This design was run with a modified .lib file in place of the original IHP SG13G2 PDK's. Gate delays, capacitances and power were changed (see the excerpt below), so these are not the results of the original IHP SG13G2. The PDK's .lef, .gds and wire RC files are unchanged.

## config.mk

```make
export PLATFORM = ihp-sg13g2
export DESIGN_NAME = alu_op_sequencer
export DESIGN_NICKNAME = d
export VERILOG_FILES = /design/src/rtl/alu_seq_pkg.sv /design/src/rtl/alu_seq_regfile.sv /design/src/rtl/alu_op_sequencer.sv
export SDC_FILE = /design/constraint.sdc
export NUM_CORES = 1
export LEC_CHECK = 0
export BUFFER_PORTS_ARGS = -buffer_cell sg13g2_buf_2
export CAP_MARGIN = 20
export CORE_UTILIZATION = 60
export CTS_CLUSTER_SIZE = 6
export DETAILED_ROUTE_END_ITERATION = 6
export LIB_FILES = /design/modified/sg13g2_stdcell_typ_1p20V_25C.lib
export PLACE_DENSITY = 0.81
export SYNTH_ARGS = -nofsm -noshare
export SYNTH_HDL_FRONTEND = slang
export SYNTH_HIERARCHICAL = 1
export SYNTH_SLANG_ARGS = --single-unit
export TNS_END_PERCENT = 50
```

## constraint.sdc

```tcl
create_clock -name clk -period 2.25 [get_ports clk]
set_input_delay 0.225 -clock clk [delete_from_list [all_inputs] [get_ports clk]]
set_output_delay 0.225 -clock clk [all_outputs]
set_load 0.01 [all_outputs]
```

## src/rtl/alu_seq_pkg.sv

```systemverilog
// alu_op_sequencer shared types: ALU opcodes and sequencer FSM states.
// Optional op counter is enabled with ALU_SEQ_OPCNT_EN.
package alu_seq_pkg;

  localparam logic [1:0] OP_MUL = 2'b00;
  localparam logic [1:0] OP_ADD = 2'b10;
  localparam logic [1:0] OP_SUB = 2'b11;

  typedef enum logic [1:0] {
    S_IDLE = 2'd0,
    S_READ = 2'd1,
    S_EXEC = 2'd2,
    S_WB   = 2'd3
  } state_t;

endpackage

```

## src/rtl/alu_seq_regfile.sv

```systemverilog
// Operand register file: three async read ports, two write ports.
// Writeback beats host write on an address collision.
module alu_seq_regfile
  import alu_seq_pkg::*;
#(
  parameter int PART_LEN = 8,
  parameter int REG_AW   = 3
) (
  input  logic                  clk,
  input  logic                  rst_n,
  input  logic [REG_AW-1:0]     ra_addr,
  output logic [2*PART_LEN-1:0] ra_data,
  input  logic [REG_AW-1:0]     rb_addr,
  output logic [2*PART_LEN-1:0] rb_data,
  input  logic [REG_AW-1:0]     rh_addr,
  output logic [2*PART_LEN-1:0] rh_data,
  input  logic                  wb_en,
  input  logic [REG_AW-1:0]     wb_addr,
  input  logic [2*PART_LEN-1:0] wb_data,
  input  logic                  hw_en,
  input  logic [REG_AW-1:0]     hw_addr,
  input  logic [2*PART_LEN-1:0] hw_data
);

  localparam int REG_CNT = 2**REG_AW;
  localparam int DW      = 2*PART_LEN;

  logic [DW-1:0] mem [REG_CNT];

  assign ra_data = mem[ra_addr];
  assign rb_data = mem[rb_addr];
  assign rh_data = mem[rh_addr];

  always_ff @(posedge clk or negedge rst_n) begin
    if (!rst_n) begin
      for (int i = 0; i < REG_CNT; i++) begin
        mem[i] <= '0;
      end
    end else begin
      for (int i = 0; i < REG_CNT; i++) begin
        if (wb_en && wb_addr == REG_AW'(i)) begin
          mem[i] <= wb_data;
        end else if (hw_en && hw_addr == REG_AW'(i)) begin
          mem[i] <= hw_data;
        end
      end
    end
  end

endmodule

```

## src/rtl/alu_op_sequencer.sv

```systemverilog
// Issue/writeback sequencer for the 2xPART_LEN ALU: IDLE-READ-EXEC-WB.
// Define ALU_SEQ_OPCNT_EN to add the 16-bit op_count output.
module alu_op_sequencer
  import alu_seq_pkg::*;
#(
  parameter int PART_LEN = 8,
  parameter int REG_AW   = 3
) (
  input  logic                  clk,
  input  logic                  rst_n,
  input  logic                  cmd_valid,
  output logic                  cmd_ready,
  input  logic [1:0]            cmd_op,
  input  logic [REG_AW-1:0]     cmd_src_a,
  input  logic [REG_AW-1:0]     cmd_src_b,
  input  logic [REG_AW-1:0]     cmd_dst,
  input  logic                  wr_en,
  input  logic [REG_AW-1:0]     wr_addr,
  input  logic [2*PART_LEN-1:0] wr_data,
  input  logic [REG_AW-1:0]     rd_addr,
  output logic [2*PART_LEN-1:0] rd_data,
  output logic [2*PART_LEN-1:0] alu_a,
  output logic [2*PART_LEN-1:0] alu_b,
  output logic [1:0]            alu_ctrl,
  input  logic [2*PART_LEN-1:0] alu_res,
  output logic                  busy,
  output logic                  done,
  output logic [2*PART_LEN-1:0] done_data
`ifdef ALU_SEQ_OPCNT_EN
  ,
  output logic [15:0]           op_count
`endif
);

  localparam int DW = 2*PART_LEN;

  state_t            state;
  state_t            state_nxt;
  logic              accept;
  logic              wb_en;
  logic [1:0]        op_q;
  logic [REG_AW-1:0] src_a_q;
  logic [REG_AW-1:0] src_b_q;
  logic [REG_AW-1:0] dst_q;
  logic [DW-1:0]     ra_data;
  logic [DW-1:0]     rb_data;
  logic [DW-1:0]     result_q;

  alu_seq_regfile #(
    .PART_LEN (PART_LEN),
    .REG_AW   (REG_AW)
  ) u_rf (
    .clk     (clk),
    .rst_n   (rst_n),
    .ra_addr (src_a_q),
    .ra_data (ra_data),
    .rb_addr (src_b_q),
    .rb_data (rb_data),
    .rh_addr (rd_addr),
    .rh_data (rd_data),
    .wb_en   (wb_en),
    .wb_addr (dst_q),
    .wb_data (result_q),
    .hw_en   (wr_en),
    .hw_addr (wr_addr),
    .hw_data (wr_data)
  );

  always_ff @(posedge clk or negedge rst_n) begin
    if (!rst_n) begin
      state <= S_IDLE;
    end else begin
      state <= state_nxt;
    end
  end

  always_comb begin
    state_nxt = state;
    cmd_ready = 1'b0;
    accept    = 1'b0;
    wb_en     = 1'b0;
    unique case (state)
      S_IDLE: begin
        cmd_ready = 1'b1;
        if (cmd_valid) begin
          accept    = 1'b1;
          state_nxt = S_READ;
        end
      end
      S_READ: state_nxt = S_EXEC;
      S_EXEC: state_nxt = S_WB;
      S_WB: begin
        wb_en     = 1'b1;
        state_nxt = S_IDLE;
      end
      default: state_nxt = S_IDLE;
    endcase
  end

  assign busy = (state != S_IDLE);

  // ALU inputs only move in READ so the ALU sees stable operands.
  always_ff @(posedge clk or negedge rst_n) begin
    if (!rst_n) begin
      op_q      <= '0;
      src_a_q   <= '0;
      src_b_q   <= '0;
      dst_q     <= '0;
      alu_a     <= '0;
      alu_b     <= '0;
      alu_ctrl  <= '0;
      result_q  <= '0;
      done      <= 1'b0;
      done_data <= '0;
    end else begin
      done <= wb_en;
      if (accept) begin
        op_q    <= cmd_op;
        src_a_q <= cmd_src_a;
        src_b_q <= cmd_src_b;
        dst_q   <= cmd_dst;
      end
      if (state == S_READ) begin
        alu_a    <= ra_data;
        alu_b    <= rb_data;
        alu_ctrl <= op_q;
      end
      if (state == S_EXEC) begin
        result_q <= alu_res;
      end
      if (wb_en) begin
        done_data <= result_q;
      end
    end
  end

`ifdef ALU_SEQ_OPCNT_EN
  always_ff @(posedge clk or negedge rst_n) begin
    if (!rst_n) begin
      op_count <= '0;
    end else if (wb_en) begin
      op_count <= op_count + 16'd1;
    end
  end
`endif

endmodule

```

## ihp-sg13g2_excerpts/config.mk

```make
# Excerpt of ihp-sg13g2/config.mk
# The design's config.mk overrides what is set with ?=.
export DONT_USE_CELLS += \
sg13g2_lgcp_1 \
sg13g2_sighold \
sg13g2_slgcp_1 \
sg13g2_dfrbp_2
export IO_PLACER_V ?= Metal2
export IO_PLACER_H ?= Metal3
export MIN_ROUTING_LAYER    ?= Metal2
export MAX_ROUTING_LAYER    ?= Metal5
```

## ihp-sg13g2_excerpts/tech.lef

```lef
# Excerpt of ihp-sg13g2/lef/sg13g2_tech.lef
LAYER Metal2
  TYPE ROUTING ;
  DIRECTION VERTICAL ;
  PITCH 0.48 ;
  WIDTH 0.20 ;
END Metal2
LAYER Metal3
  TYPE ROUTING ;
  DIRECTION HORIZONTAL ;
  PITCH 0.42 ;
  WIDTH 0.20 ;
END Metal3
LAYER Metal4
  TYPE ROUTING ;
  DIRECTION VERTICAL ;
  PITCH 0.48 ;
  WIDTH 0.20 ;
END Metal4
LAYER Metal5
  TYPE ROUTING ;
  DIRECTION HORIZONTAL ;
  PITCH 0.42 ;
  WIDTH 0.20 ;
END Metal5
# Excerpt of ihp-sg13g2/lef/sg13g2_stdcell.lef
SITE CoreSite
  CLASS CORE ;
  SIZE 0.48 BY 3.78 ;
END CoreSite
```

## ihp-sg13g2_excerpts/setRC.tcl

```tcl
# Excerpt of ihp-sg13g2/setRC.tcl
# Resistance in kohm and capacitance in pF, per um of wire. Final timing uses extracted values instead.
set_layer_rc -layer Metal2 -resistance 2.53519E-03 -capacitance 1.69121E-04
set_layer_rc -layer Metal3 -resistance 1.54329E-03 -capacitance 1.82832E-04
set_layer_rc -layer Metal4 -resistance 6.31424E-04 -capacitance 1.66454E-04
set_layer_rc -layer Metal5 -resistance 6.84051E-04 -capacitance 8.57431E-05
set_wire_rc -signal -resistance 2.07259E-03 -capacitance 1.73072E-04
set_wire_rc -clock -resistance 2.48603E-03 -capacitance 1.44812E-04
```

## ihp-sg13g2_excerpts/modified/cells.lib

```liberty
/* modified .lib (not the original values) */
/* An excerpt, not the whole library; the values are the modified ones that the flow read. It holds,
   for a selection of cell families, the type with the most total area after synthesis of run 1. It
   also covers part of the worst setup path after layout of run 1. Some of that path's arcs have
   their delay table, with only the index points near the path's slews and loads. Of an arc's
   conditions, only those that set its delay on the path are kept. Further tables are examples, with
   their first few index points only. Everything else is left out. */
/* /design/modified/sg13g2_stdcell_typ_1p20V_25C.lib (modified) */
library (sg13g2_stdcell_typ_1p20V_25C) {
  delay_model : table_lookup;
  capacitive_load_unit (1,pf);
  leakage_power_unit : "1pW";
  time_unit : "1ns";
  voltage_unit : "1V";
  nom_voltage : 1.2;
  power_lut_template (POWER_7x7ds1) {
    variable_1 : input_transition_time;
    variable_2 : total_output_net_capacitance;
  }
  lu_table_template (TIMING_DELAY_7x7ds1) {
    variable_1 : input_net_transition;
    variable_2 : total_output_net_capacitance;
  }
  power_lut_template (passive_POWER_7x1ds1) {
    variable_1 : input_transition_time;
  }
  cell (sg13g2_a21oi_1) {
    area : 9.072;
    cell_leakage_power : 92.7264;
    pin (Y) {
      direction : "output";
      function : "!((A1*A2)+B1)";
      max_capacitance : 0.3;
      timing () {
        related_pin : "A1";
        timing_sense : negative_unate;
        timing_type : combinational;
        cell_rise (TIMING_DELAY_7x7ds1) {
          index_1 ("0.0186, 0.0966");
          index_2 ("0.001, 0.0234");
          values ( \
            "0.0548849, 0.209083", \
            "0.0849979, 0.24706" \
          );
        }
      }
    }
    pin (A1) {
      direction : "input";
      capacitance : 0.00262211;
      rise_capacitance : 0.00259775;
      fall_capacitance : 0.00264647;
    }
    pin (A2) {
      direction : "input";
      capacitance : 0.00265306;
      rise_capacitance : 0.00269336;
      fall_capacitance : 0.00261275;
    }
    pin (B1) {
      direction : "input";
      capacitance : 0.00250411;
      rise_capacitance : 0.00256546;
      fall_capacitance : 0.00244278;
    }
  }
  cell (sg13g2_and2_1) {
    area : 9.072;
    cell_leakage_power : 70.1811;
    pin (X) {
      direction : "output";
      function : "(A*B)";
      max_capacitance : 0.3;
      timing () {
        related_pin : "A";
        timing_sense : positive_unate;
        timing_type : combinational;
        cell_rise (TIMING_DELAY_7x7ds1) {
          index_1 ("0.0186, 0.0966");
          index_2 ("0.001, 0.0234");
          values ( \
            "0.0590048, 0.120223", \
            "0.0876536, 0.149738" \
          );
        }
      }
    }
    pin (A) {
      direction : "input";
      capacitance : 0.00211032;
      rise_capacitance : 0.00211183;
      fall_capacitance : 0.00210881;
    }
    pin (B) {
      direction : "input";
      capacitance : 0.00210498;
      rise_capacitance : 0.00214928;
      fall_capacitance : 0.00206067;
    }
  }
  cell (sg13g2_buf_1) {
    area : 7.2576;
    cell_leakage_power : 86.0473;
    pin (X) {
      direction : "output";
      function : "A";
      max_capacitance : 0.3;
      timing () {
        related_pin : "A";
        timing_sense : positive_unate;
        timing_type : combinational;
        cell_fall (TIMING_DELAY_7x7ds1) {
          index_1 ("0.3294, 0.6408, 1.263");
          index_2 ("0.039, 0.0648, 0.108");
          values ( \
            "0.243325, 0.304442, 0.406184", \
            "0.288606, 0.349577, 0.450964", \
            "0.348928, 0.4103, 0.511559" \
          );
        }
      }
      internal_power () {
        related_pin : "A";
        rise_power (POWER_7x7ds1) {
          index_1 ("0.0186, 0.0966, 0.174");
          index_2 ("0.001, 0.0234");
          values ( \
            "0.00657158, 0.00704308", \
            "0.00625951, 0.00664598", \
            "0.0063032, 0.00658671" \
          );
        }
      }
    }
    pin (A) {
      direction : "input";
      capacitance : 0.00228602;
      rise_capacitance : 0.00231566;
      fall_capacitance : 0.00225639;
    }
  }
  cell (sg13g2_dfrbpq_1) {
    area : 48.9888;
    cell_leakage_power : 377.782;
    pin (Q) {
      direction : "output";
      function : "IQ";
      max_capacitance : 0.3;
      timing () {
        related_pin : "CLK";
        timing_sense : non_unate;
        timing_type : rising_edge;
        cell_rise (TIMING_DELAY_7x7ds1) {
          index_1 ("0.0186, 0.0966");
          index_2 ("0.001, 0.0234");
          values ( \
            "0.139118, 0.197185", \
            "0.172556, 0.231135" \
          );
        }
      }
    }
    pin (CLK) {
      direction : "input";
      capacitance : 0.00227114;
      rise_capacitance : 0.00243487;
      fall_capacitance : 0.00208012;
      internal_power () {
        rise_power (passive_POWER_7x1ds1) {
          index_1 ("0.0186, 0.0966");
          values ( \
            "0.0153551, 0.0148181" \
          );
        }
      }
    }
    pin (D) {
      direction : "input";
      capacitance : 0.00116409;
      rise_capacitance : 0.00115581;
      fall_capacitance : 0.00117237;
    }
    pin (RESET_B) {
      direction : "input";
      capacitance : 0.00417106;
      rise_capacitance : 0.0041792;
      fall_capacitance : 0.00416427;
    }
    ff (IQ,IQN) {
      clear : "RESET_B'";
      clocked_on : "CLK";
      next_state : "D";
    }
  }
  cell (sg13g2_inv_1) {
    area : 5.4432;
    cell_leakage_power : 25.2013;
    pin (Y) {
      direction : "output";
      function : "!(A)";
      max_capacitance : 0.3;
      timing () {
        related_pin : "A";
        timing_sense : negative_unate;
        timing_type : combinational;
        cell_rise (TIMING_DELAY_7x7ds1) {
          index_1 ("0.0966, 0.174");
          index_2 ("0.001, 0.0234");
          values ( \
            "0.0553684, 0.177057", \
            "0.0687484, 0.223832" \
          );
        }
      }
    }
    pin (A) {
      direction : "input";
      capacitance : 0.00232263;
      rise_capacitance : 0.00236455;
      fall_capacitance : 0.00228073;
    }
  }
  cell (sg13g2_mux2_1) {
    area : 18.144;
    cell_leakage_power : 135.486;
    pin (X) {
      direction : "output";
      function : "(!S*A0)+(S*A1)";
      max_capacitance : 0.3;
      timing () {
        related_pin : "S";
        timing_sense : negative_unate;
        timing_type : combinational;
        when : "(A0 * !A1)";
        cell_rise (TIMING_DELAY_7x7ds1) {
          index_1 ("0.0186, 0.0966, 0.174, 0.3294");
          index_2 ("0.001, 0.0234");
          values ( \
            "0.190677, 0.304927", \
            "0.245624, 0.360045", \
            "0.279795, 0.394173", \
            "0.328297, 0.442781" \
          );
        }
      }
      internal_power () {
        related_pin : "S";
        rise_power (POWER_7x7ds1) {
          index_1 ("0.0186, 0.0966, 0.174");
          index_2 ("0.001, 0.0234");
          values ( \
            "0.0104383, 0.010876", \
            "0.0103332, 0.0107487", \
            "0.0102974, 0.0106314" \
          );
        }
      }
    }
    pin (A0) {
      direction : "input";
      capacitance : 0.00255811;
      rise_capacitance : 0.00259717;
      fall_capacitance : 0.00251903;
    }
    pin (A1) {
      direction : "input";
      capacitance : 0.00265384;
      rise_capacitance : 0.00269275;
      fall_capacitance : 0.00261493;
    }
    pin (S) {
      direction : "input";
      capacitance : 0.00464629;
      rise_capacitance : 0.00468886;
      fall_capacitance : 0.00460371;
    }
  }
  cell (sg13g2_nand3_1) {
    area : 9.072;
    cell_leakage_power : 48.8235;
    pin (Y) {
      direction : "output";
      function : "!(A*B*C)";
      max_capacitance : 0.3;
      timing () {
        related_pin : "C";
        timing_sense : negative_unate;
        timing_type : combinational;
        cell_fall (TIMING_DELAY_7x7ds1) {
          index_1 ("0.0966, 0.174, 0.3294");
          index_2 ("0.001, 0.0234, 0.039");
          values ( \
            "0.122681, 0.331169, 0.469443", \
            "0.147836, 0.370271, 0.510366", \
            "0.182409, 0.437235, 0.585401" \
          );
        }
      }
    }
    pin (A) {
      direction : "input";
      capacitance : 0.00287977;
      rise_capacitance : 0.00291574;
      fall_capacitance : 0.0028438;
    }
    pin (B) {
      direction : "input";
      capacitance : 0.00300949;
      rise_capacitance : 0.00311491;
      fall_capacitance : 0.00290407;
    }
    pin (C) {
      direction : "input";
      capacitance : 0.00297917;
      rise_capacitance : 0.00310025;
      fall_capacitance : 0.00285809;
    }
  }
  cell (sg13g2_nor2_1) {
    area : 7.2576;
    cell_leakage_power : 53.9003;
    pin (Y) {
      direction : "output";
      function : "!(A+B)";
      max_capacitance : 0.3;
    }
    pin (A) {
      direction : "input";
      capacitance : 0.0022197;
      rise_capacitance : 0.00219889;
      fall_capacitance : 0.0022405;
    }
    pin (B) {
      direction : "input";
      capacitance : 0.00213091;
      rise_capacitance : 0.00218472;
      fall_capacitance : 0.0020771;
    }
  }
  cell (sg13g2_nor2b_2) {
    area : 12.7008;
    pin (Y) {
      direction : "output";
      function : "!(A+!B_N)";
      max_capacitance : 0.6;
      timing () {
        related_pin : "B_N";
        timing_sense : positive_unate;
        timing_type : combinational;
        cell_rise (TIMING_DELAY_7x7ds1) {
          index_1 ("0.0966, 0.174");
          index_2 ("0.001, 0.0468");
          values ( \
            "0.148062, 0.320201", \
            "0.180124, 0.353271" \
          );
        }
      }
    }
    pin (A) {
      direction : "input";
      capacitance : 0.0041403;
      rise_capacitance : 0.00425443;
      fall_capacitance : 0.00402619;
    }
    pin (B_N) {
      direction : "input";
      capacitance : 0.00195674;
      rise_capacitance : 0.00198926;
      fall_capacitance : 0.00192422;
    }
  }
  cell (sg13g2_or2_2) {
    area : 10.8864;
    cell_leakage_power : 122.727;
    pin (X) {
      direction : "output";
      function : "(A+B)";
      max_capacitance : 0.6;
      timing () {
        related_pin : "A";
        timing_sense : positive_unate;
        timing_type : combinational;
        cell_rise (TIMING_DELAY_7x7ds1) {
          index_1 ("0.0186, 0.0966, 0.174");
          index_2 ("0.001, 0.0468");
          values ( \
            "0.0978688, 0.203135", \
            "0.158939, 0.265335", \
            "0.200658, 0.310204" \
          );
        }
      }
    }
    pin (A) {
      direction : "input";
      capacitance : 0.00184207;
      rise_capacitance : 0.00183328;
      fall_capacitance : 0.00185086;
    }
    pin (B) {
      direction : "input";
      capacitance : 0.00171272;
      rise_capacitance : 0.00175202;
      fall_capacitance : 0.00167341;
    }
  }
}
```

Results with the modified .lib:
======== Yosys cells after proc, flatten, opt, wreduce, memory -nomap -nowiden ========
Cells that the tools add are included.
cells by class
  add/subtract/negate cells ............... 0
  multiply operators ...................... 0
  divide/modulo/power cells ............... 0
  order comparisons ....................... 3
  equal/unequal tests ..................... 18
  shifts and indexed selects .............. 0
  muxes and demuxes ....................... 31
  bitwise gates (word level) .............. 3
  reductions and logical operators ........ 28
operators by type and width
  cell                                            number
  two-way mux 16 bit                              22
  binary-select mux 16 bit (select 3 bit)         3
  == test 3 bit (second input constant)           8
  nonzero test 2 bit                              9
  logical AND 1 bit                               16
  == test 3 x 2 -> 1 bit (second input constant)  4
  >= comparator 4 bit (second input constant)     3
  inverter 3 -> 4 bit                             3
  one-hot mux 2 bit (4 select lines)              1
  == test 3 x 1 -> 1 bit (second input constant)  2
  logical NOT 3 bit                               2
  == test 2 bit (second input constant)           2
  two-way mux 1 bit                               4
  == test 2 x 1 -> 1 bit (second input constant)  1
  logical NOT 2 bit                               1
  two-way mux 2 bit                               1
  inequality test 2 bit (second input constant)   1
word-level totals
  register bits ........................... 208
  latch bits .............................. 0
  bits in writable memories ............... 0
  memory bits (read-only) ................. 0
  bits of input ports ..................... 53
  output and inout bits ................... 69
  logic and storage cells ................. 102
  memories kept ........................... 0

======== Logic depth before layout (Yosys ltp) ========
Gate-level depths: netlist of run 1.
  depth in word-level cells ............... 4
  mapped depth ............................ 8
  depth with buffers taken out ............ 5

======== Modules after synthesis ========
Netlist of run 1, hierarchy kept.
modules (own cells, without submodules)
  module            instances  cells each  area an instance (µm²)  seq. area each (µm²)
  alu_seq_regfile   1          687         16714.3                 6270.6
  alu_op_sequencer  1          175         5517.6                  3919.1

======== Least setup slack after synthesis of run 1 ========
No wires, ideal clock.
  path kind ............................... reg-to-reg
  from .................................... reg state[1]
  to ...................................... reg u_rf/mem[70] (netlist name)
  library setup time ...................... 115 ps
  arrival time ............................ 1559 ps
  data required time ...................... 2135 ps
  path slack .............................. 576 ps
  cell stages (with the launch flop) ...... 9
  cells stage by stage .................... dfrbpq_1 > nand2_2 > buf_2 > inv_1 > nor2b_2 > and3_1 > buf_1 > buf_2 > mux2_1
on the way
  word-level cells in the longest chain between the ends .. 4
  elaborated cells between the ends (all ways) .. 5
RTL lines
  item                                                      line                    text
  start: declaration                                        alu_op_sequencer.sv:37  state_t state;
  start signal: assignment                                  alu_op_sequencer.sv:73  state <= state_nxt;
  == test 2 bit *                                           alu_op_sequencer.sv:82  unique case (state)
  two-way mux 1 bit *                                       alu_op_sequencer.sv:82
  named net wb_en                                           alu_op_sequencer.sv:40  logic wb_en;
  logical AND 1 bit *                                       alu_seq_regfile.sv:41   if (wb_en && wb_addr == REG_AW'(i)) begin
  two-way mux 16 bit or nonzero test 2 bit (tied branches)  n/a
  end signal: indexed assignment                            alu_seq_regfile.sv:42   mem[i] <= wb_data;
  end signal: indexed assignment                            alu_seq_regfile.sv:44   mem[i] <= hw_data;
  end: declaration                                          alu_seq_regfile.sv:28   logic [DW-1:0] mem [REG_CNT];
Mark *: on every way through the listed nets, which the timed path passes. The rest lies on a longest branch.
A chain may end at the register's enable or synchronous reset.

======== Worst setup path in the final report of run 1 ========
  from .................................... reg state[1]
  to ...................................... reg u_rf/mem[89] (netlist name)
The elaborated chain is that of the path after synthesis.

======== Cells and area after synthesis of run 1, for the excerpt's cell types ========
instances and area
  library cell      number  total area (µm²)
  dfrbpq_1          208     10189.7
  mux2_1            348     6314.1
  buf_1             54      391.9
  a21oi_1           32      290.3
  and2_1            16      145.2
  nor2_1            19      137.9
  nand3_1           4       36.3
  inv_1             5       27.2
  nor2b_2           2       25.4
  or2_2             1       10.9
  other types (17)  173     4663.0
  total             862     22231.8

======== Worst setup path after layout of run 1, arc by arc ========
With extracted wires. A load is pins plus wire; the timer also models wire resistance, so a delay can differ from the table's value at that load.
start of the path
  path kind ............................... reg-to-reg
  launch clock arrival .................... 0.3171 ns
arcs
  library cell  arc       edges         wire delay to the input (ns)  input transition (ns)  load (pF)  arc delay (ns)  arrival at the output (ns)
  dfrbpq_1      CLK -> Q  rise -> rise  0.0000                        0.0242                 0.0209     0.1929          0.5100
  nand2_2       B -> Y    rise -> fall  0.0002                        0.0818                 0.0306     0.1835          0.6937
  inv_1         A -> Y    fall -> rise  0.0002                        0.1572                 0.0147     0.1559          0.8498
  nor2b_2       B_N -> Y  rise -> rise  0.0002                        0.1289                 0.0154     0.2156          1.0655
  nand3_1       C -> Y    rise -> fall  0.0002                        0.1074                 0.0309     0.4027          1.4683
  buf_1         A -> X    fall -> fall  0.0006                        0.3985                 0.0422     0.2604          1.7294
  mux2_1        S -> X    fall -> rise  0.0011                        0.1466                 0.0041     0.2834          2.0138
at the end point
  arrival time ............................ 2.0139 ns
  data required time ...................... 2.4596 ns
  path slack .............................. 0.4457 ns

Results with the modified .lib:
==> results.cfg, run 1 <==
[outcome]
status = finished, final reports clean

[critical_path]
timing.critical_path.arrival_ps = 2010
worst_r2r_path_depth = 6
required_ps = 2460
critPathKind = flop to flop
crit_path_start_kind = flop
critical_path.endpoint_type = flop
path_max_fanout = 6

[timing]
slew_headroom_pct = 73.5
final-hold-violation-count = 0
grt_setup_unrepaired = no
layout_worst_path_cycle_share_pct = 80.2
drv_fanout = 0
final_critical_path_setup_slack_ps = 446
achievable-frequency_mhz = 554
whs_ps = 142
timing.final.max_slew_violations = 0
skew_ps = 7.17
setup-violations-final = 0
post-route-min-period_ps = 1800
timing_worst_slew_pin_value_ps = 664
finalSetupTns_ps = 0

[detailed_routing]
detailed_routing_iteration_count_for_the_pre_antenna_repair_pass = 4
metal4_wire_length_um = 812
wl_metal2_mm = 21.9
post_drt_via_cell_ratio = 7.20
dr_total_vias = 7689
drt_drc_violations_left = 0
wl_per_cell_um = 40.8
final_antenna_net_count = 0
first_iter_violations = 374
drt_wl_total_mm = 43.6
metal3_length_mm = 20.9

[global_routing]
grt_start_max_net_pins = 9
grt.total_usage_pct = 11.2
antenna_found_initial = 0
grt_first_pass_wirelength_mm = 65.7
overflow = 0
number_of_global_route_vias_before_repair = 8433

[floorplanning]
floorplan.die.width_um = 227
floorplan.initialDensity_pct = 61.3
io_pins = 122
floorplan.core_area_sq_um = 36300
rows = 50
die_height_um = 227
nWellTaps = 0
dieArea_sq_um = 51800

[run]
drv.max_cap_violation_count = 0

[clock_tree]
clk_latency_ps = 320
post_cts_setup_buffers = 0
htree_levels = 3
numCtsBuffers = 44
clock_edge_transition_at_the_registers_on_the_reported_setup_and_hold_paths_ps = 20
post_cts.resized_instances = 0
cts_tree = done
holdBufCountCts = 0
clock_sink_count = 208
ctsRootBufferMaster = sg13g2_buf_8
cts.path.max_buffers = 3

[logic_synthesis]
synth_nets = 915
yosys_most_used_dff = sg13g2_dfrbpq_1
seq_area_frac_synth_pct = 45.8
number_of_instances_in_the_synthesized_netlist = 862
synth-warning-count = 4
yosys_register_bits = 208
synth_cell_types = 27
synth.avg_cell_area_sq_um = 25.8
netlist_area_sq_um = 22200

[power]
p_int_mw = 18.7
static-leakage-power_nw = 682
power_frac_clock_pct = 19.1
p_switching_mw = 4.62
max_rail_drop_vdd_v = 0.00820
total_power_mw = 23.3
p_sw_share_pct = 19.8
seq_power_share_pct = 50.5
power_frac_comb_pct = 30.3
power.density_cell_area_nw_per_um2 = 921

[final_layout]
layout.cells.most_common = sg13g2_mux2_1
final_core_density_pct = 69.8
nets = 1117
fillerInstances = 1489
seqCellArea_sq_um = 10200
layout_common_cells = sg13g2_mux2_1 (348), sg13g2_dfrbpq_1 (208), sg13g2_buf_2 (149)
n_antenna_cell = 0
area_growth_syn_to_layout_pct = 13.9
multiInputGateArea_sq_um = 10800
drive_gt1_share_pct = 19.6

[hold_path]
holdPathStages = 2
min_path_type = primary input to flop

[placement]
preCtsSetupSlack_ps = 400
io_buffer_count = 121
half_perimeter_wire_length_of_the_detailed_placement_result_mm = 33.6
routabilityCongestion = 0.512
-- final timing paths --
path | start | to | slack (ps)
setup / recovery | state[1] | u_rf/mem[89] | 450
hold / removal | alu_res[9] | result_q[9] | 140
setup reg to reg | state[1] | u_rf/mem[89] | 450
hold reg to reg | state[0] | state[0] | 280
max in group asynchronous | rst_n | u_rf/mem[69] | 1340
min in group asynchronous | rst_n | result_q[1] | 150
-- synthesized netlist by cell type, types with 2 or more instances --
master | number | area, sq um
sg13g2_a21oi_1 | 32 | 290
sg13g2_and2_1 | 16 | 145
sg13g2_and3_1 | 2 | 25.4
sg13g2_buf_1 | 54 | 392
sg13g2_buf_16 | 2 | 90.7
sg13g2_buf_2 | 24 | 218
sg13g2_buf_4 | 22 | 319
sg13g2_buf_8 | 6 | 142
sg13g2_dfrbpq_1 | 208 | 10200
sg13g2_inv_1 | 5 | 27.2
sg13g2_mux2_1 | 348 | 6310
sg13g2_mux4_1 | 96 | 3660
sg13g2_nand2_1 | 4 | 29.0
sg13g2_nand2_2 | 2 | 21.8
sg13g2_nand2b_1 | 2 | 18.1
sg13g2_nand3_1 | 4 | 36.3
sg13g2_nand4_1 | 2 | 21.8
sg13g2_nor2_1 | 19 | 138
sg13g2_nor2b_1 | 2 | 18.1
sg13g2_nor2b_2 | 2 | 25.4
sg13g2_nor3_1 | 4 | 36.3
-- registers in the layout, indices dropped and copies added (netlist names) --
name / flops
src_a_q: 3
alu_b: 16
state: 2
alu_a: 16
done: 1
dst_q: 3
u_rf/mem: 128
src_b_q: 3
done_data: 16
alu_ctrl: 2
result_q: 16
op_q: 2
-- power by group through the flow --
stage | sequential, mW | clock (mW) | combinational (mW)
2_1_floorplan | 11.3 | 0 | 5.61
3_3_place_gp | 11.7 | 0 | 6.96
3_5_place_dp | 11.8 | 0 | 7.04
4_1_cts | 11.8 | 4.47 | 7.09
5_1_grt | 12.0 | 4.62 | 7.53
6_report | 11.8 | 4.46 | 7.07
-- final cells by class --
cell class                      count  share of cell area (%)
Multi-Input combinational cell    540                    42.8
Sequential cell                   208                    40.3
Timing Repair Buffer              264                    8.73
Clock buffer                       49                    8.01
Inverter                            6                   0.151
Clock inverter                      1                  0.0287
-- cells by family (layout without fill, tap and decap cells) --
family                 Yosys count  after routing  share of synthesized area (%)
AO/OA/AOI/OAI                   32             32                           1.31
buffers and inverters          114            320                           5.39
flip-flops                     208            208                           45.8
multiplexers                   445            445                           44.9
AND/OR/NAND/NOR                 63             63                           2.52
-- metal layers --
layer	track usage, %	vias up	part of all wire (%)
Metal5	0.0811	-	0.19
Metal4	0.0677	4	1.9
Metal3	19.2	147	48
Metal2	25.9	3628	50
Metal1	-	3910	-
-- through the flow --
stage | std cells | instance area (sq um)
floorplan | 862 | 22200
global placement | 1018 | 23300
detailed placement | 1018 | 23300
CTS | 1068 | 25300
global route | 1068 | 25300
finish | 1068 | 25300
-- worst max-delay path, stage by stage (launching register included) --
cell and delay (ps):
sg13g2_dfrbpq_1 190, sg13g2_nand2_2 180, sg13g2_inv_1 160, sg13g2_nor2b_2 220, sg13g2_nand3_1 400, sg13g2_buf_1 260
sg13g2_mux2_1 280
Power figures use the tool's default switching activity.
==> run 2: changes to the inputs <==
ABC_AREA = 1   (was unset)
CORE_UTILIZATION = 55   (was 60)
PLACE_DENSITY = 0.78   (was 0.81)
clock period = 1.45 ns   (was 2.25 ns; I/O delays follow)
Results with the modified .lib:
==> results.cfg, run 2 <==
[final_layout]
n_antenna_cell = 0
layout_common_cells = sg13g2_a21oi_1 (381), sg13g2_nor2_1 (336), sg13g2_o21ai_1 (224)
area_growth_syn_to_layout_pct = 15.7
largest_reg_flops = 128
drive_gt1_share_pct = 16.4
final_cell_count_no_fill = 2277
layout.cells.most_common = sg13g2_a21oi_1
final_core_density_pct = 64.8
layout.cell_area.non_filler_sq_um = 29400
nets = 2326
largest_register = u_rf/mem

[placement]
half_perimeter_wire_length_of_the_detailed_placement_result_mm = 54.9
placed_cell_area_sq_um = 27000
routabilityCongestion = 0.590
place_inst = 2209
io_buffer_count = 121

[detailed_routing]
drt_drc_violations_left = 0
dr_total_vias = 15300
post_drt_via_cell_ratio = 6.70
drt_wl_total_mm = 70.4
final_antenna_net_count = 0
detailed_routing_iteration_count_for_the_pre_antenna_repair_pass = 5
first_iter_violations = 1350
wl_per_cell_um = 30.9

[logic_synthesis]
number_of_instances_in_the_synthesized_netlist = 1955
yosys_register_bits = 208
seq_area_frac_synth_pct = 40.1
ys_top_cells_by_count = sg13g2_a21oi_1 (382), sg13g2_nor2_1 (345), sg13g2_o21ai_1 (224), sg13g2_dfrbpq_1 (208), sg13g2_inv_1 (174)
yosysTopAreaCell = sg13g2_dfrbpq_1
synth.avg_cell_area_sq_um = 13.0
yosys_most_used_dff = sg13g2_dfrbpq_1
post-synth-top-area-fraction_pct = 40.1
synth_cell_types = 21
synth_nets = 2008
leading_cell_types_by_total_area_after_synthesis = sg13g2_dfrbpq_1 (40%), sg13g2_a21oi_1 (14%), sg13g2_nor2_1 (9.8%)
post-synth-top-count-cell = sg13g2_a21oi_1
netlist_area_sq_um = 25400
synth-warning-count = 4

[critical_path]
crit_end = u_rf/mem[87]
critical_path.endpoint_type = flop
worst_r2r_path_depth = 10
timing.critical_path.slowest_cell_delay_ps = 170
cp.buffers_inverters = 5
setup.reg_to_reg.worst_slack_ps = 4
critical_path.top_delay_family = buffers and inverters
crit_path_start_kind = flop
worst_r2r_dst = u_rf/mem[87]
timing.critical_path.arrival_ps = 1660
startpoint = state[1]
worstReg2RegStart = state[1]
required_ps = 1670
worstSetupPathDepth = 10
path_max_fanout = 7
critical_path.slowest_cell = sg13g2_and2_1
critPathKind = flop to flop
crit_path_cell_trace = nand2_2 -> inv_1 -> inv_2 -> nor2_2 -> buf_2 -> and2_1 -> inv_4 -> buf_1 -> nor2_1 -> o21ai_1

[floorplanning]
dieArea_sq_um = 62500
rows = 56
nWellTaps = 0
io_pins = 122
floorplan.core_area_sq_um = 45400
floorplan.initialDensity_pct = 56.0
die_height_um = 250
floorplan.die.width_um = 250

[power]
power_frac_clock_pct = 19.7
seq_power_share_pct = 49.6
p_int_mw = 25.4
power.density_cell_area_nw_per_um2 = 1210
p_switching_mw = 10.2
max_rail_drop_vdd_v = 0.0256
p_sw_share_pct = 28.7
power_frac_comb_pct = 30.7
static-leakage-power_nw = 919

[clock_tree]
ctsRootBufferMaster = sg13g2_buf_8
cts.path.max_buffers = 3
numCtsBuffers = 44
clock_edge_transition_at_the_registers_on_the_reported_setup_and_hold_paths_ps = 20
cts_tree = done
clk_latency_ps = 330
htree_levels = 3
clock_sink_count = 208

[timing]
achievable-frequency_mhz = 692
grt_setup_unrepaired = yes
layout_worst_path_cycle_share_pct = 99.7
whs_ps = 27.2
skew_ps = 10.7
timing.final.max_slew_violations = 0
finalSetupTns_ps = 0
drv_fanout = 0
timing_worst_slew_pin_value_ps = 325
post-route-min-period_ps = 1450
setup-violations-final = 0
slew_headroom_pct = 87.0
final-hold-violation-count = 0

[hold_path]
min_path_type = primary input to flop

[outcome]
status = finished, final reports clean

[global_routing]
overflow = 0
number_of_global_route_vias_before_repair = 14200
grt_first_pass_wirelength_mm = 104
grt_start_max_net_pins = 9
grt.total_usage_pct = 14.5
antenna_found_initial = 0

[run]
drv.max_cap_violation_count = 0
## run 2: changes by cell type after synthesis, sizes merged, moves of 92 or more
cell   before  now
nor2       20  363
nand2       6  184
mux4       96    0
nor3        4   96
mux2      349    0
o21ai       0  224
inv         6  192
a21oi      32  398
## run 2: cell families (layout without fill, tap and decap cells)
group / Yosys count / in the layout / synth area share (%)
buffers and inverters: 378 / 700 / 13.5
AO/OA/AOI/OAI: 622 / 622 / 22.5
flip-flops: 208 / 208 / 40.1
AND/OR/NAND/NOR: 747 / 747 / 23.9
## run 2: cell type report
class	count	area (sq um)
Clock inverter	1	7.26
Inverter	192	1110
Sequential cell	208	10200
Timing Repair Buffer	458	4220
Multi-Input combinational cell	1369	11900
Fill cell	2321	16000
Clock buffer	49	2030
## run 2: worst min-delay path by stage
stage,start,endpoint,slack (ps),depth (start not counted)
after floorplan,rst_n,alu_a[0],230,0
after global placement,op_q[0],op_q[0],260,2
after detailed placement,op_q[1],op_q[1],270,2
after CTS,alu_res[9],result_q[9],10,3
after global routing,alu_res[1],result_q[1],8,3
final,alu_res[1],result_q[1],30,3
## run 2: worst reg2reg max path: cells and delay by family, from the launching register on
kind	cells	stage delay (ps)
DFF	1	160
buffers and inverters	5	530
and+or+nand+nor	4	520
AOI/OAI and AO/OA	1	120
## run 2: metrics by stage
| step | power, mW | setup slack [ps] |
|---|---|---|
| global route | 37.0 | -19.7 |
| finish | 35.6 | 4.08 |
| CTS | 35.1 | 6.18 |
| global placement | 27.6 | 112 |
| floorplan | 23.7 | 93.5 |
| detailed placement | 28.0 | -192 |
## run 2: routing by layer
metal / vias to the layer above / wire length, um / track usage [%]
Metal1: 7162 / - / -
Metal2: 6979 / 31400 / 34.8
Metal3: 1097 / 29700 / 21.8
Metal4: 26 / 9020 / 2.89
Metal5: - / 236 / 0
## run 2: timing repair
action                                  in CTS  in global routing
pin swaps                                    0                  2
gates resized for setup                      5                 30
hold buffers                                12                  0
endpoints found under the setup margin      18                 74
endpoints found under the hold margin       12                  0
setup buffers                                0                  6
## run 2: power groups by stage
| stage | Sequential (mW) | Clock (mW) | Combinational, mW |
|---|---|---|---|
| after floorplan | 17.0 | 0 | 6.70 |
| after detailed placement | 17.6 | 0 | 10.4 |
| final | 17.6 | 7.01 | 10.9 |
| after global routing | 17.8 | 7.20 | 12.0 |
| after CTS | 17.6 | 6.98 | 10.5 |
| after global placement | 17.6 | 0 | 10.1 |
